===== src/rtl/vga_line_fetcher.sv =====
// vga_line_fetcher: fetches scanlines from frame memory into a double-banked line buffer
module vga_line_fetcher #(
  parameter int MAX_PENDING = 4
) (
  input  logic        clk,
  input  logic        reset,
  input  logic [23:0] frameBase,
  input  logic [9:0]  lineWords,
  input  logic        doubleScan,
  input  logic        lineRequest,
  input  logic        endOfFrame,
  output logic        memRead,
  output logic [21:0] memAddress,
  input  logic        memWaitRequest,
  input  logic        memReadDataValid,
  input  logic [31:0] memReadData,
  output logic        bufferWriteEnable,
  output logic [9:0]  bufferWriteAddress,
  output logic [31:0] bufferWriteData,
  output logic        readBank,
  output logic        busy,
  output logic        underrun
);
  typedef enum logic [1:0] {IDLE, FETCH, DRAIN} state_t;
  localparam logic [2:0] MAX_PEND = 3'(MAX_PENDING);
  state_t state, state_next;
  logic [9:0] issued, received, words;
  logic [2:0] pending;
  logic [21:0] line_addr, fetch_addr;
  logic rep, restart_pending, hold, accept, ret, start, done;
  always_comb begin
    words = lineWords > 10'd512 ? 10'd512 : lineWords;
    memRead = state == FETCH ? issued < words && pending < MAX_PEND : state == DRAIN && hold;
    memAddress = fetch_addr;
    busy = state != IDLE;
    accept = memRead && !memWaitRequest;
    ret = memReadDataValid && pending != 3'd0;
    start = state == IDLE && !endOfFrame && (restart_pending || lineRequest);
    done = state == FETCH && received == words;
    state_next = state == IDLE ? (start ? FETCH : IDLE) :
                 state == FETCH ? (endOfFrame ? DRAIN : done ? IDLE : FETCH) :
                 (pending == 3'd0 && !memRead ? IDLE : DRAIN);
  end
  always_ff @(posedge clk) begin
    if (reset) begin
      state <= IDLE;
      issued <= '0;
      received <= '0;
      pending <= '0;
      line_addr <= '0;
      fetch_addr <= '0;
      rep <= 1'b0;
      restart_pending <= 1'b0;
      hold <= 1'b0;
      readBank <= 1'b0;
      underrun <= 1'b0;
      bufferWriteEnable <= 1'b0;
      bufferWriteAddress <= '0;
      bufferWriteData <= '0;
    end else begin
      state <= state_next;
      hold <= memRead && memWaitRequest;
      underrun <= lineRequest && busy && !endOfFrame;
      bufferWriteEnable <= state == FETCH && ret;
      pending <= pending + 3'(accept) - 3'(ret);
      if (state == FETCH && ret) begin
        bufferWriteAddress <= {~readBank, received[8:0]};
        bufferWriteData <= memReadData;
        received <= received + 10'd1;
      end
      if (accept) begin
        fetch_addr <= fetch_addr + 22'd1;
        issued <= issued + 10'd1;
      end
      if (start) begin
        fetch_addr <= line_addr;
        issued <= '0;
        received <= '0;
        pending <= '0;
        restart_pending <= 1'b0;
        readBank <= restart_pending ? readBank : ~readBank;
      end
      if (done) begin
        line_addr <= !doubleScan || rep ? line_addr + 22'(words) : line_addr;
        rep <= doubleScan && !rep;
      end
      if (endOfFrame) begin
        line_addr <= frameBase[23:2];
        rep <= 1'b0;
        restart_pending <= 1'b1;
      end
    end
  end
endmodule

===== config.mk =====
export PLATFORM = ihp-sg13g2
export DESIGN_NAME = vga_line_fetcher
export DESIGN_NICKNAME = d
export VERILOG_FILES = /design/src/rtl/vga_line_fetcher.sv
export SDC_FILE = /design/constraint.sdc
export NUM_CORES = 1
export LEC_CHECK = 0
export BUFFER_PORTS_ARGS = -buffer_cell sg13g2_buf_2
export CAP_MARGIN = 10
export CORE_MARGIN = 20
export CORE_UTILIZATION = 51
export DETAILED_ROUTE_END_ITERATION = 8
export PLACE_DENSITY = 0.86
export SLEW_MARGIN = 15
export SYNTH_ARGS = -nofsm -noshare
export SYNTH_HDL_FRONTEND = slang
export SYNTH_SLANG_ARGS = --single-unit
export TNS_END_PERCENT = 5

===== constraint.sdc =====
create_clock -name clk -period 1.59 [get_ports clk]
set_input_delay 0.0795 -clock clk [delete_from_list [all_inputs] [get_ports clk]]
set_output_delay 0.0795 -clock clk [all_outputs]
set_load 0.01 [all_outputs]

==> results.md, run 1 <==
Clock network:
- The number of buffers created by CTS is 49.
- CTS placed an instance of buf_8 at the clock tree root.
- The clock tree from TritonCTS is done.
- Clock tree synthesis found a total of 117 sinks.
- The clock passes through at most 3 buffers.
- The insertion delay of the later-clocked pin in the worst-skew pair is 370 ps.
- After clock tree synthesis, the clock-pin slew on the worst setup and hold paths is 20 ps.
- CTS built an H-tree with a depth of 5.

Status:
- The run finished, with violations left.
- The final reports fail on max-fanout violations, negative setup slack.

Placement:
- Port buffering added 139 buffers.
- The placer's final routability congestion estimate is 0.577.
- The worst slack at placement is -124 ps.
- The HPWL reported at the end of detailed placement is 21500 um.
- Counting tap cells, the placed design contains a total of 1141 instances.

Worst setup path:
- Walking the worst path, the cells encountered are xnor2_1, a22oi_1, o21ai_1, nand4_1, buf_4, nor4_2, nand3_1, buf_4, buf_1, nor3_2, xnor2_1, a21oi_1.
- The largest stage delay on the critical path is 200 ps.
- The kind of capture point of the worst setup path is a register.
- The largest individual stage delay along the critical path comes from the cell dfrbpq_2.
- The required time at the endpoint of the critical path is 1840 ps.
- STA puts the critical path data arrival time at 1920 ps.
- The biggest fanout along the worst timing path is 5.
- The critical path start-end classification is register to register.
- The startpoint type of the worst setup path is a register.

Routing:
- After detailed routing, the number of remaining DRC violations is 0.
- The total number of vias is 7015.
- Using the TritonRoute via totals, the vias-per-cell ratio works out to 5.54.
- The average routed wire per standard cell is 23.7 um.
- After detailed routing, the total wire length is 30000 um.
- In this run the remaining antenna-violating nets after routing total 0.
- The number of DRC markers in iteration 0 is 438.
- The pre-antenna-repair detailed-routing pass consisted of 5 iterations.

STA:
- Across the routed clock network, the largest skew measured is 14.7 ps.
- Setup repair after global routing could not meet its margin everywhere.
- The clock period minus final worst setup slack is 1670 ps.
- At the pin with the least slew margin, the transition time is 284 ps.
- The setup slack after layout is -82.1 ps.
- The count of pins over their slew limit was 0.
- The max-fanout violation count came to 1.
- Measured against its own limit, the worst slew margin works out to 88.7%.
- Setup violations remaining at the end of the flow were counted as 17.
- The final sum of negative setup slack is -839 ps.
- The number of hold-slack violations in the final timing report is 0.
- The maximum achievable frequency is 0.598 GHz.
- The fraction of the cycle the final worst path needs is 105%.

Finish:
- The most common library cell in the layout ignoring fill and taps is buf_2.
- The number of antenna repair diodes is 0.
- Counting the fill cells in the layout gives 997.
- In the layout the commonest cells are 152 x buf_2, 132 x nand2_1, 117 x tiehi.
- The area growth from synthesis to layout is 43.2%.
- The total number of nets in the final design is 1330.
- The post-route netlist has 19.7% of its cells at a drive strength greater than 1.
- The number of standard cells in the layout, taps in and fillers out is 1267.

Global route:
- Entering global routing, the biggest net connects 17 pins.
- The first-pass GRT wire length is 46500 um.
- The via count of the first global-routing pass was 6796.
- The initial antenna violation count is 0.
- The global-route congestion overflow total is 0.
- Global routing consumed, over all layers together, 10.4% of the routing resources.

Synthesis:
- The mean cell area of the mapped netlist is 15.0 um2.
- For this run, the number of Yosys warnings is 1.
- The sequential cell area fraction in the yosys report is 46.4%.
- The cell count after synthesis is 824.
- The synthesized cell area is 0.0123 mm2.
- In this run, distinct cell masters in the synthesized netlist total 37.
- Synthesis inferred 117 register bits.

Power:
- VDD sags by at most 6.73 mV.
- For this design the ratio of total power to cell area is 505 mW/mm2.
- In this run the static leakage power is 504 nW.

Job:
- The reported max-cap violation count is 0.

Floorplan:
- The area of the die is 0.0382 mm2.
- After floorplanning, the core was sized to cover 0.0234 mm2.
- Tap insertion was completed with 0 tapcells.
- During I/O placement, the number of pins put on the boundary was 142.
- The floorplan step set the die height to 196 um.
- The standard-cell row count is 40.
- The floorplan die width is 196 um.
- For this configuration, the core starts out at a cell density of 52.6%.

Worst hold path:
- The worst hold path class is input pin to register.
path summary, 6_finish.rpt:
check | start | slack (ps) | to | cells after the start
min | memReadDataValid | 40 | pending[1]$_SDFF_PP0_ | 4
max | received[4]$_SDFFE_PP0P_ | -80 | line_addr[18]$_SDFFE_PP0P_ | 12
max reg2reg | received[4]$_SDFFE_PP0P_ | -80 | line_addr[18]$_SDFFE_PP0P_ | 12
min reg2reg | bufferWriteData[15]$_SDFFE_PP0P_ | 300 | bufferWriteData[15]$_SDFFE_PP0P_ | 2
worst max-delay path, delay by kind of cell (launching register included):
kind | cells | cell delay (ps)
AO/OA/AOI/OAI | 3 | 270
XOR/XNOR | 2 | 200
buffers and inverters | 3 | 330
flip-flops | 1 | 200
AND/OR/NAND/NOR | 4 | 560
power by group:
part,internal [W],total (W),switching (W)
clock network,0.00300,0.00420,0.00120
logic,0.000293,0.000612,0.000319
registers,0.00407,0.00412,0.0000420
total,0.00737,0.00893,0.00156
metal layers:
metal   global-route usage (%)  wire length [um]
Metal2                    28.5             16900
Metal5                       0                33
Metal4                   0.347              1500
Metal3                    14.5             11600
cell usage after synthesis (all sizes together):
library cell    n  share of area (%)
xor2           16                1.9
nor4            8                1.1
a21o            5               0.51
and4            5               0.60
a21oi          99                7.3
nor3           24                1.9
nand3          23                1.7
tiehi           1              0.059
and3           10                1.0
nor2           79                4.6
dfrbpq        117                 46
and2           25                1.9
nand2         132                7.8
nand2b         13               0.96
xnor2          32                3.8
nor2b          19                1.4
nand3b          5               0.51
mux2           10                1.5
inv            24                1.1
a221oi          8               0.94
or4             2               0.24
buf            72                5.1
o21ai          52                3.8
nand4          17                1.5
or3             4               0.41
or2             4               0.29
a22oi          18                1.6
metrics by stage:
stage	util (%)	hold WS, ps	total power (W)	instance area (um2)
final	75.4	40.3	0.00893	17700
after global routing	75.4	14.6	0.00920	17700
after floorplan	-	170	0.00444	13200
after detailed placement	64.0	254	0.00464	15000
after CTS	75.0	18.5	0.00893	17600
after global placement	64.0	250	0.00462	15000
registers in the layout, summed over array words and instances, names as in the netlist, 2 cells and up:
register,count
state,2
issued,10
received,10
line_addr,22
pending,3
bufferWriteAddress,10
memAddress,22
bufferWriteData,32
cell families (layout without fill, tap and decap cells):
kind of cell | count (synthesis) | count (layout) | share of synthesized area [%]
xor gates and xnor gates | 48 | 48 | 5.65
and+or+nand+nor | 370 | 370 | 26.0
buffers and inverters | 96 | 423 | 6.19
AOI/OAI and AO/OA | 182 | 182 | 14.2
other | 1 | 117 | 0.0588
DFF | 117 | 117 | 46.4
muxes | 10 | 10 | 1.47
area by class of cell:
cell class	count	area [um2]	area share (%)
clock buffer	50	1510	8.55
multi-input combinational	610	5890	33.4
tie	117	849	4.81
inverter	24	132	0.750
sequential	117	5760	32.6
timing repair buffer	338	3470	19.6
clock inverter	11	59.9	0.339
timing repair:
action	in CTS	in global routing
pin swaps	15	18
gates resized for setup	5	15
setup endpoints to repair	19	56
hold buffers	59	0
gates cloned	0	0
hold endpoints to repair	57	0
setup buffers	3	3
Note: power is estimated with default switching activity, not from simulation.
==> inputs of run 2 (changes only) <==
--- a/config.mk
+++ b/config.mk
@@ -7,7 +7,7 @@
 export LEC_CHECK = 0
 export BUFFER_PORTS_ARGS = -buffer_cell sg13g2_buf_2
 export CAP_MARGIN = 10
-export CORE_MARGIN = 20
+export CORE_MARGIN = 25
 export CORE_UTILIZATION = 51
 export DETAILED_ROUTE_END_ITERATION = 8
 export PLACE_DENSITY = 0.86
@@ -15,4 +15,4 @@
 export SYNTH_ARGS = -nofsm -noshare
 export SYNTH_HDL_FRONTEND = slang
 export SYNTH_SLANG_ARGS = --single-unit
-export TNS_END_PERCENT = 5
+export TNS_END_PERCENT = 10
==> run 2 against run 1 <==
Flip-flop and latch count stayed put. Clock skew is 8.1 ps lower. The run still ends with max-fanout violations, negative setup slack unresolved. Worst hold slack better by 4.0 ps. Sequential power hardly changed. Critical endpoint is now line_addr[21]$_SDFFE_PP0P_. Combinational power is 2% lower. Global-route usage is 0.91 points lower. Largest power group unchanged.
==> results.md, run 2 (synthesized netlist as in run 1, its figures left out) <==
Worst setup path:
- The start of the worst register-to-register path was received[4]$_SDFFE_PP0P_ (unchanged).
- Cell-by-cell trace of the critical path: xnor2_1, a22oi_1, o21ai_1, nand4_1, buf_2, nor4_2, buf_1, nand3_1, buf_4, nor4_2, xnor2_1, o21ai_1 (was xnor2_1, a22oi_1, o21ai_1, nand4_1, buf_4, nor4_2, nand3_1, buf_4, buf_1, nor3_2, xnor2_1, a21oi_1).
- The sum of buffers and inverters on the critical path is 3 (unchanged).
- The data arrival time of the critical path was 1970 ps (was 1920 ps).
- The required time at the endpoint of the critical path is 1840 ps (about the same).
- The kind of capture point of the worst setup path is a register (unchanged).
- The number of cells traversed by the worst register-to-register path is 12 (unchanged).
- The biggest fanout along the worst timing path is 5 (unchanged).
- The slack of the worst reg-to-reg path came to -120 ps (was -80 ps).
- The largest stage delay on the critical path came to 190 ps (was 200 ps).
- The top cell family by delay on the critical path is simple AND/OR/NAND/NOR gates (unchanged).
- The cell with the largest stage delay on the worst path is dfrbpq_2 (unchanged).
- The startpoint type of the worst setup path is a register (unchanged).
- The end of the worst register-to-register path is line_addr[21]$_SDFFE_PP0P_ (was line_addr[18]$_SDFFE_PP0P_).
- The critical path start-end classification is register to register (unchanged).

STA:
- The fraction of the cycle the final worst path needs is 108% (was 105%).
- The clock period minus final worst setup slack is 1710 ps (was 1670 ps).
- The post-route clock skew came to 6.54 ps (was 14.7 ps).
- The number of hold-slack violations in the final timing report is 0 (unchanged).
- The total of endpoints with negative setup slack in the final report came to 18 (was 17).
- The max-fanout violation count is 1 (unchanged).
- The count of pins over their slew limit is 0 (unchanged).
- The maximum achievable frequency is 0.583 GHz (was 0.598 GHz).
- Unrepaired setup endpoints after global routing: yes (unchanged).
- The relative slew slack came to 89.5% (was 88.7%).
- The setup slack after layout is -124 ps (was -82.1 ps).
- The transition time of the tightest slew-check pin was 264 ps (was 284 ps).

Clock network:
- The clock tree from TritonCTS was done (unchanged).
- The clock tree buffer depth is 3 (unchanged).
- The insertion delay of the later-clocked pin in the worst-skew pair is 370 ps (about the same).
- The clock-pin slew on the worst setup and hold paths is 20 ps (about the same).
- The root buffer cell is buf_8 (unchanged).
- The number of buffers created by CTS is 49 (unchanged).
- The number of clock sinks came to 117 (unchanged).
- The maximum level of the CTS H-tree is 5 (unchanged).

Global route:
- The initial antenna violation count came to 0 (unchanged).
- The global-route congestion overflow total is 0 (unchanged).
- The first-pass GRT wire length is 46500 um (about the same).
- The via count of the first global-routing pass is 6830 (was 6796).
- The global routing usage summed across all routing layers was 9.51% (was 10.4%).
- The pin count of the biggest net entering global routing is 17 (unchanged).

Power:
- The internal power of the cells was 0.00736 W (was 0.00737 W).
- The switching share of power is 17.6% (was 17.4%).
- The fraction of power consumed by combinational cells is 6.7% (was 6.9%).
- The leakage dissipation is 511 nW (was 504 nW).
- The worst supply voltage drop on vdd is 5.27 mV (was 6.73 mV).
- The part of the total power dissipated in sequential elements is 46.1% (about the same).
- The switching power of the nets is 0.00157 W (was 0.00156 W).
- The power density of the placed cells is 509 mW/mm2 (was 505 mW/mm2).
- The clock power share is 47.2% (was 47.0%).

Floorplan:
- The count of boundary I/O pins came to 142 (unchanged).
- The area of the die is 0.0423 mm2 (was 0.0382 mm2).
- The floorplan die width was 206 um (was 196 um).
- The core area is 0.0234 mm2 (unchanged).
- The vertical extent of the die was 206 um (was 196 um).
- The tap cell count is 0 (unchanged).
- The standard-cell row count is 40 (unchanged).
- The effective utilization at floorplan was 52.6% (unchanged).

Routing:
- The routed length on Metal4 is 1160 um (was 1500 um).
- The Metal2 wire length is 17200 um (was 16900 um).
- The number of DRC markers in iteration 0 came to 437 (was 438).
- The detailed-route DRC error count is 0 (unchanged).
- The total number of vias is 7017 (was 7015).
- The wire length after detailed routing is 30400 um (was 30000 um).
- The routed wire length on Metal3 is 12100 um (was 11600 um).
- The count of antenna-violating nets left after detailed routing is 0 (unchanged).
- The average routed wire per standard cell is 24.2 um (was 23.7 um).
- The count of TritonRoute iterations in the first routing pass was 4 (was 5).
- The via-per-instance ratio is 5.59 (was 5.54).

Finish:
- The number of antenna repair diodes was 0 (unchanged).
- The total number of nets in the final design is 1320 (was 1330).
- The most common library cell in the layout ignoring fill and taps is buf_2 (unchanged).
- The final cell utilization of the core is 74.8% (was 75.4%).
- The register ranked first by flip-flop count is bufferWriteData (unchanged).
- The flip-flop count of the largest register after layout came to 32 (unchanged).
- The layout filler cell count is 986 (was 997).
- The fraction of final layout cells sized beyond drive strength 1 is 20.8% (was 19.7%).
- The area growth from synthesis to layout is 42.1% (was 43.2%).
- Most frequent cells in the layout: 161 x buf_2, 129 x nand2_1, 117 x tiehi (was 152 x buf_2, 132 x nand2_1, 117 x tiehi).

Job:
- The reported max-cap violation count is 0 (unchanged).

Placement:
- The placer's final routability congestion estimate was 0.575 (was 0.577).
- The HPWL reported at the end of detailed placement came to 22000 um (was 21500 um).
- The count of buffers from port buffering is 139 (unchanged).
- The worst slack at placement came to -154 ps (was -124 ps).

Status:
- Violations in the final reports: max-fanout violations, negative setup slack (unchanged).
- Outcome: finished with violations (unchanged).

Worst hold path:
- The launch point of the worst hold path was memReadDataValid (unchanged).
- The worst hold path endpoint is pending[1]$_SDFF_PP0_ (unchanged).
- The worst hold path class is input pin to register (unchanged).
- The number of instances on the worst hold path was 4 (unchanged).
-- run 2: area by class of cell --
type	count	area (um2)	area share [%]
repair buffers	328	3330	19.0
clock inverters	11	59.9	0.341
multi-input cells	610	5890	33.6
inverters	24	132	0.755
tie cells	117	849	4.84
clock buffers	49	1500	8.58
flip-flops and latches	117	5760	32.9
-- run 2: how the worst max path moves through the flow --
stage / startpoint / to / slack, ps / cells past startpoint
after CTS: received[4]$_SDFFE_PP0P_ / line_addr[2]$_SDFFE_PP0P_ / -90 / 12
after detailed placement: lineWords[2] / issued[6]$_SDFFE_PP0P_ / -150 / 13
after floorplan: memAddress[9]$_SDFFE_PP0P_ / memAddress[20]$_SDFFE_PP0P_ / -80 / 11
after global routing: received[4]$_SDFFE_PP0P_ / line_addr[15]$_SDFFE_PP0P_ / -220 / 11
final: received[4]$_SDFFE_PP0P_ / line_addr[21]$_SDFFE_PP0P_ / -120 / 12
after global placement: received[8]$_SDFFE_PP0P_ / line_addr[2]$_SDFFE_PP0P_ / -60 / 12
-- run 2: worst register-to-register path, delay by kind of cell, from the launching register on --
| family | cells | stage delay, ps |
|---|---|---|
| AO/OA/AOI/OAI | 3 | 270 |
| XOR/XNOR | 2 | 220 |
| buffers and inverters | 3 | 370 |
| flip-flops | 1 | 190 |
| AND/OR/NAND/NOR | 4 | 560 |
-- run 2: power by group through the flow --
stage	clock [W]	combinational, W	sequential, W
4_1_cts	0.00423	0.000574	0.00411
6_report	0.00421	0.000600	0.00412
3_3_place_gp	0	0.000469	0.00414
3_5_place_dp	0	0.000480	0.00414
5_1_grt	0.00441	0.000657	0.00412
2_1_floorplan	0	0.000300	0.00414
-- run 2: stage by stage --
step | setup TNS, ps | total power [W] | cells | hold slack [ps] | area (um2)
after floorplan | -142 | 0.00444 | 940 | 170 | 13200
after CTS | -755 | 0.00892 | 1255 | 25.4 | 17400
final | -1160 | 0.00893 | 1256 | 44.3 | 17500
after global routing | -3690 | 0.00918 | 1256 | 48.6 | 17500
after detailed placement | -2970 | 0.00462 | 1136 | 254 | 14900
after global placement | -363 | 0.00461 | 1136 | 250 | 14900
-- run 2: layer usage --
layer | vias to the layer above | global-route usage [%] | part of all wire, %
Metal2 | 3175 | 25.9 | 56
Metal3 | 219 | 13.3 | 40
Metal1 | 3621 | - | -
Metal4 | 2 | 0.250 | 3.8
Metal5 | - | 0 | 0.013
-- run 2: timing repair --
action | 4_1_cts | 5_1_grt
hold buffers | 58 | 0
setup buffers | 1 | 1
gates resized for setup | 6 | 26
cloned | 0 | 0
hold endpoints to repair | 59 | 0
endpoints found under the setup margin | 31 | 53
pin swaps | 15 | 19
==> inputs of run 3 (changes only) <==
--- a/config.mk
+++ b/config.mk
@@ -8,9 +8,10 @@
 export BUFFER_PORTS_ARGS = -buffer_cell sg13g2_buf_2
 export CAP_MARGIN = 10
 export CORE_MARGIN = 25
-export CORE_UTILIZATION = 51
+export CORE_UTILIZATION = 61
 export DETAILED_ROUTE_END_ITERATION = 8
-export PLACE_DENSITY = 0.86
+export PLACE_DENSITY = 0.95
+export SKIP_CTS_REPAIR_TIMING = 1
 export SLEW_MARGIN = 15
 export SYNTH_ARGS = -nofsm -noshare
 export SYNTH_HDL_FRONTEND = slang
==> constraint.sdc (replaced) <==
create_clock -name clk -period 2.2 [get_ports clk]
set_input_delay 0.11 -clock clk [delete_from_list [all_inputs] [get_ports clk]]
set_output_delay 0.11 -clock clk [all_outputs]
set_load 0.01 [all_outputs]
==> run 3 against run 2 <==
The flow finishes with violations (max-fanout violations). Fmax shrank 18%. Count of clock-buffer cells in the layout is the same. Sequential share of layout area grew 1.3 points. Combinational power shrank 30%. Sequential power shrank 28%. Die area shrank 13%. Clock skew grew 6.9 ps. Largest power group unchanged.
==> results.md, run 3 (synthesized netlist as in run 1, its figures left out) <==
Worst setup path:
- The data arrival time of the critical path was 2290 ps (was 1970 ps).
- The startpoint type of the worst setup path is a register (unchanged).
- The critical path start-end classification is register to register (unchanged).
- The biggest fanout along the worst timing path is 6 (was 5).
- The number of cells traversed by the worst register-to-register path is 9 (was 12).
- The required time at the endpoint of the critical path is 2400 ps (was 1840 ps).
- The slack of the worst reg-to-reg path came to 110 ps (was -120 ps).
- The kind of capture point of the worst setup path is a register (unchanged).

Power:
- The worst supply voltage drop on vdd is 5.20 mV (was 5.27 mV).
- The switching share of power came to 19.1% (was 17.6%).
- The power density of the placed cells is 390 mW/mm2 (was 509 mW/mm2).
- The part of the total power dissipated in sequential elements came to 45.6% (was 46.1%).
- The switching power of the nets is 0.00125 W (was 0.00157 W).
- The clock power share is 48.0% (was 47.2%).
- The leakage dissipation is 336 nW (was 511 nW).
- The internal power of the cells came to 0.00529 W (was 0.00736 W).
- The fraction of power consumed by combinational cells is 6.4% (was 6.7%).

Global route:
- The initial antenna violation count is 1 (was 0).
- The via count of the first global-routing pass is 6484 (was 6830).
- The Metal4 demand-to-capacity share in global routing is 0.413% (was 0.250%).
- The first-pass GRT wire length was 44900 um (was 46500 um).
- The most congested layer reported by global routing is Metal2 (unchanged).
- The pin count of the biggest net entering global routing is 17 (unchanged).
- The Metal2 track utilization from global routing is 28.9% (was 25.9%).
- The Metal3 track demand over resource was 14.4% (was 13.3%).
- The global-route congestion overflow total is 0 (unchanged).
- The global routing usage summed across all routing layers is 10.5% (was 9.51%).

Placement:
- The count of placed standard cells including taps came to 1074 (was 1136).
- The HPWL reported at the end of detailed placement is 20900 um (was 22000 um).
- The worst slack at placement is 336 ps (was -154 ps).
- The placer's final routability congestion estimate was 0.554 (was 0.575).
- The count of buffers from port buffering is 139 (unchanged).

Routing:
- The count of antenna-violating nets left after detailed routing is 0 (unchanged).
- The average routed wire per standard cell was 30.7 um (was 24.2 um).
- The via-per-instance ratio is 6.49 (was 5.59).
- The wire length after detailed routing is 36500 um (was 30400 um).
- The total number of vias is 7715 (was 7017).
- The number of DRC markers in iteration 0 is 895 (was 437).
- The count of TritonRoute iterations in the first routing pass is 5 (was 4).
- The detailed-route DRC error count is 0 (unchanged).

STA:
- The hold slack is 15.4 ps (was 44.3 ps).
- The post-route clock skew came to 13.4 ps (was 6.54 ps).
- The count of pins over their slew limit is 0 (unchanged).
- The maximum achievable frequency is 0.478 GHz (was 0.583 GHz).
- The final sum of negative setup slack is 0 ps (was -1160 ps).
- The transition time of the tightest slew-check pin is 500 ps (was 264 ps).
- The number of hold-slack violations in the final timing report is 0 (unchanged).
- The relative slew slack came to 80.0% (was 89.5%).
- The max-fanout violation count is 1 (unchanged).
- The fraction of the cycle the final worst path needs is 95.1% (was 108%).
- The total of endpoints with negative setup slack in the final report came to 0 (was 18).
- The clock period minus final worst setup slack came to 2090 ps (was 1710 ps).
- The setup slack after layout was 107 ps (was -124 ps).
- Unrepaired setup endpoints after global routing: no (was yes).

Finish:
- The number of antenna repair diodes is 0 (unchanged).
- The layout filler cell count is 660 (was 986).
- The fraction of final layout cells sized beyond drive strength 1 is 17.0% (was 20.8%).
- The area growth from synthesis to layout is 35.8% (was 42.1%).
- The total number of nets in the final design is 1253 (was 1320).
- The register ranked first by flip-flop count is bufferWriteData (unchanged).
- The most common library cell in the layout ignoring fill and taps is buf_2 (unchanged).
- The flip-flop count of the largest register after layout is 32 (unchanged).
- Most frequent cells in the layout: 140 x buf_2, 132 x nand2_1, 117 x dfrbpq_1, 117 x tiehi, 98 x a21oi_1 (was 161 x buf_2, 129 x nand2_1, 117 x tiehi).
- The number of standard cells in the layout, taps in and fillers out came to 1189 (was 1256).

Status:
- Outcome: finished with violations (unchanged).
- Violations in the final reports: max-fanout violations (was max-fanout violations, negative setup slack).

Clock network:
- The maximum level of the CTS H-tree is 5 (unchanged).
- The clock-pin slew on the worst setup and hold paths is 30 ps (was 20 ps).
- The clock tree buffer depth was 3 (unchanged).
- The insertion delay of the later-clocked pin in the worst-skew pair is 370 ps (about the same).
- The number of clock sinks is 117 (unchanged).
- The clock tree from TritonCTS is done (unchanged).
- The number of buffers created by CTS is 49 (unchanged).
- The root buffer cell is buf_8 (unchanged).

Job:
- The reported max-cap violation count was 0 (unchanged).

Floorplan:
- The area of the die is 0.0370 mm2 (was 0.0423 mm2).
- The tap cell count is 0 (unchanged).
- The floorplan die width is 192 um (was 206 um).
- The core area is 0.0198 mm2 (was 0.0234 mm2).
- The count of boundary I/O pins is 142 (unchanged).
- The standard-cell row count is 37 (was 40).
- The effective utilization at floorplan is 62.3% (was 52.6%).
- The vertical extent of the die came to 192 um (was 206 um).

Worst hold path:
- The worst hold path class is input pin to register (unchanged).
- The number of instances on the worst hold path is 4 (unchanged).
run 3: changes by cell type in the layout (fill, tap and decap cells not counted), sizes merged:
cell	before	now
buf	319	255
dlygate4sd3	58	55
run 3: worst max-delay path, stage by stage (launching register included):
cell	delay [ps]
dfrbpq_1	240
nand4_1	190
o21ai_1	120
nand4_1	250
buf_1	180
nor2_1	240
nand4_1	270
xnor2_1	150
nand2_1	90
a21oi_1	180
run 3: final timing paths:
check | from | end
max | received[5]$_SDFFE_PP0P_ | line_addr[10]$_SDFFE_PP0P_
min reg2reg | bufferWriteAddress[6]$_SDFFE_PP0P_ | bufferWriteAddress[6]$_SDFFE_PP0P_
max reg2reg | received[5]$_SDFFE_PP0P_ | line_addr[10]$_SDFFE_PP0P_
min | frameBase[6] | line_addr[4]$_SDFFE_PP0P_
run 3: metrics by stage:
stage / area (um2) / util, % / power, W
floorplan: 13200 / - / 0.00320
global placement: 14300 / 72.2 / 0.00330
detailed placement: 14300 / 72.2 / 0.00331
CTS: 15900 / 80.1 / 0.00635
global route: 16800 / 84.6 / 0.00668
finish: 16800 / 84.6 / 0.00654
run 3: power by group through the flow:
stage / clock network, W / registers, W / logic, W
after floorplan: 0 / 0.00299 / 0.000217
after global placement: 0 / 0.00300 / 0.000307
after detailed placement: 0 / 0.00300 / 0.000315
after CTS: 0.00305 / 0.00298 / 0.000326
after global routing: 0.00325 / 0.00299 / 0.000453
final: 0.00314 / 0.00298 / 0.000420
run 3: layout make-up:
class	instances	area, um2	area share (%)
clock inverter	11	59.9	0.357
clock buffer	49	1500	8.97
timing repair buffer	261	2650	15.8
multi-input combinational	610	5840	34.8
sequential	117	5730	34.2
tie	117	849	5.07
inverter	24	132	0.790
run 3: layer usage:
metal | vias up | wire (um)
Metal5 | - | 46
Metal4 | 17 | 5070
Metal3 | 632 | 12800
Metal2 | 3583 | 18600
Metal1 | 3483 | -
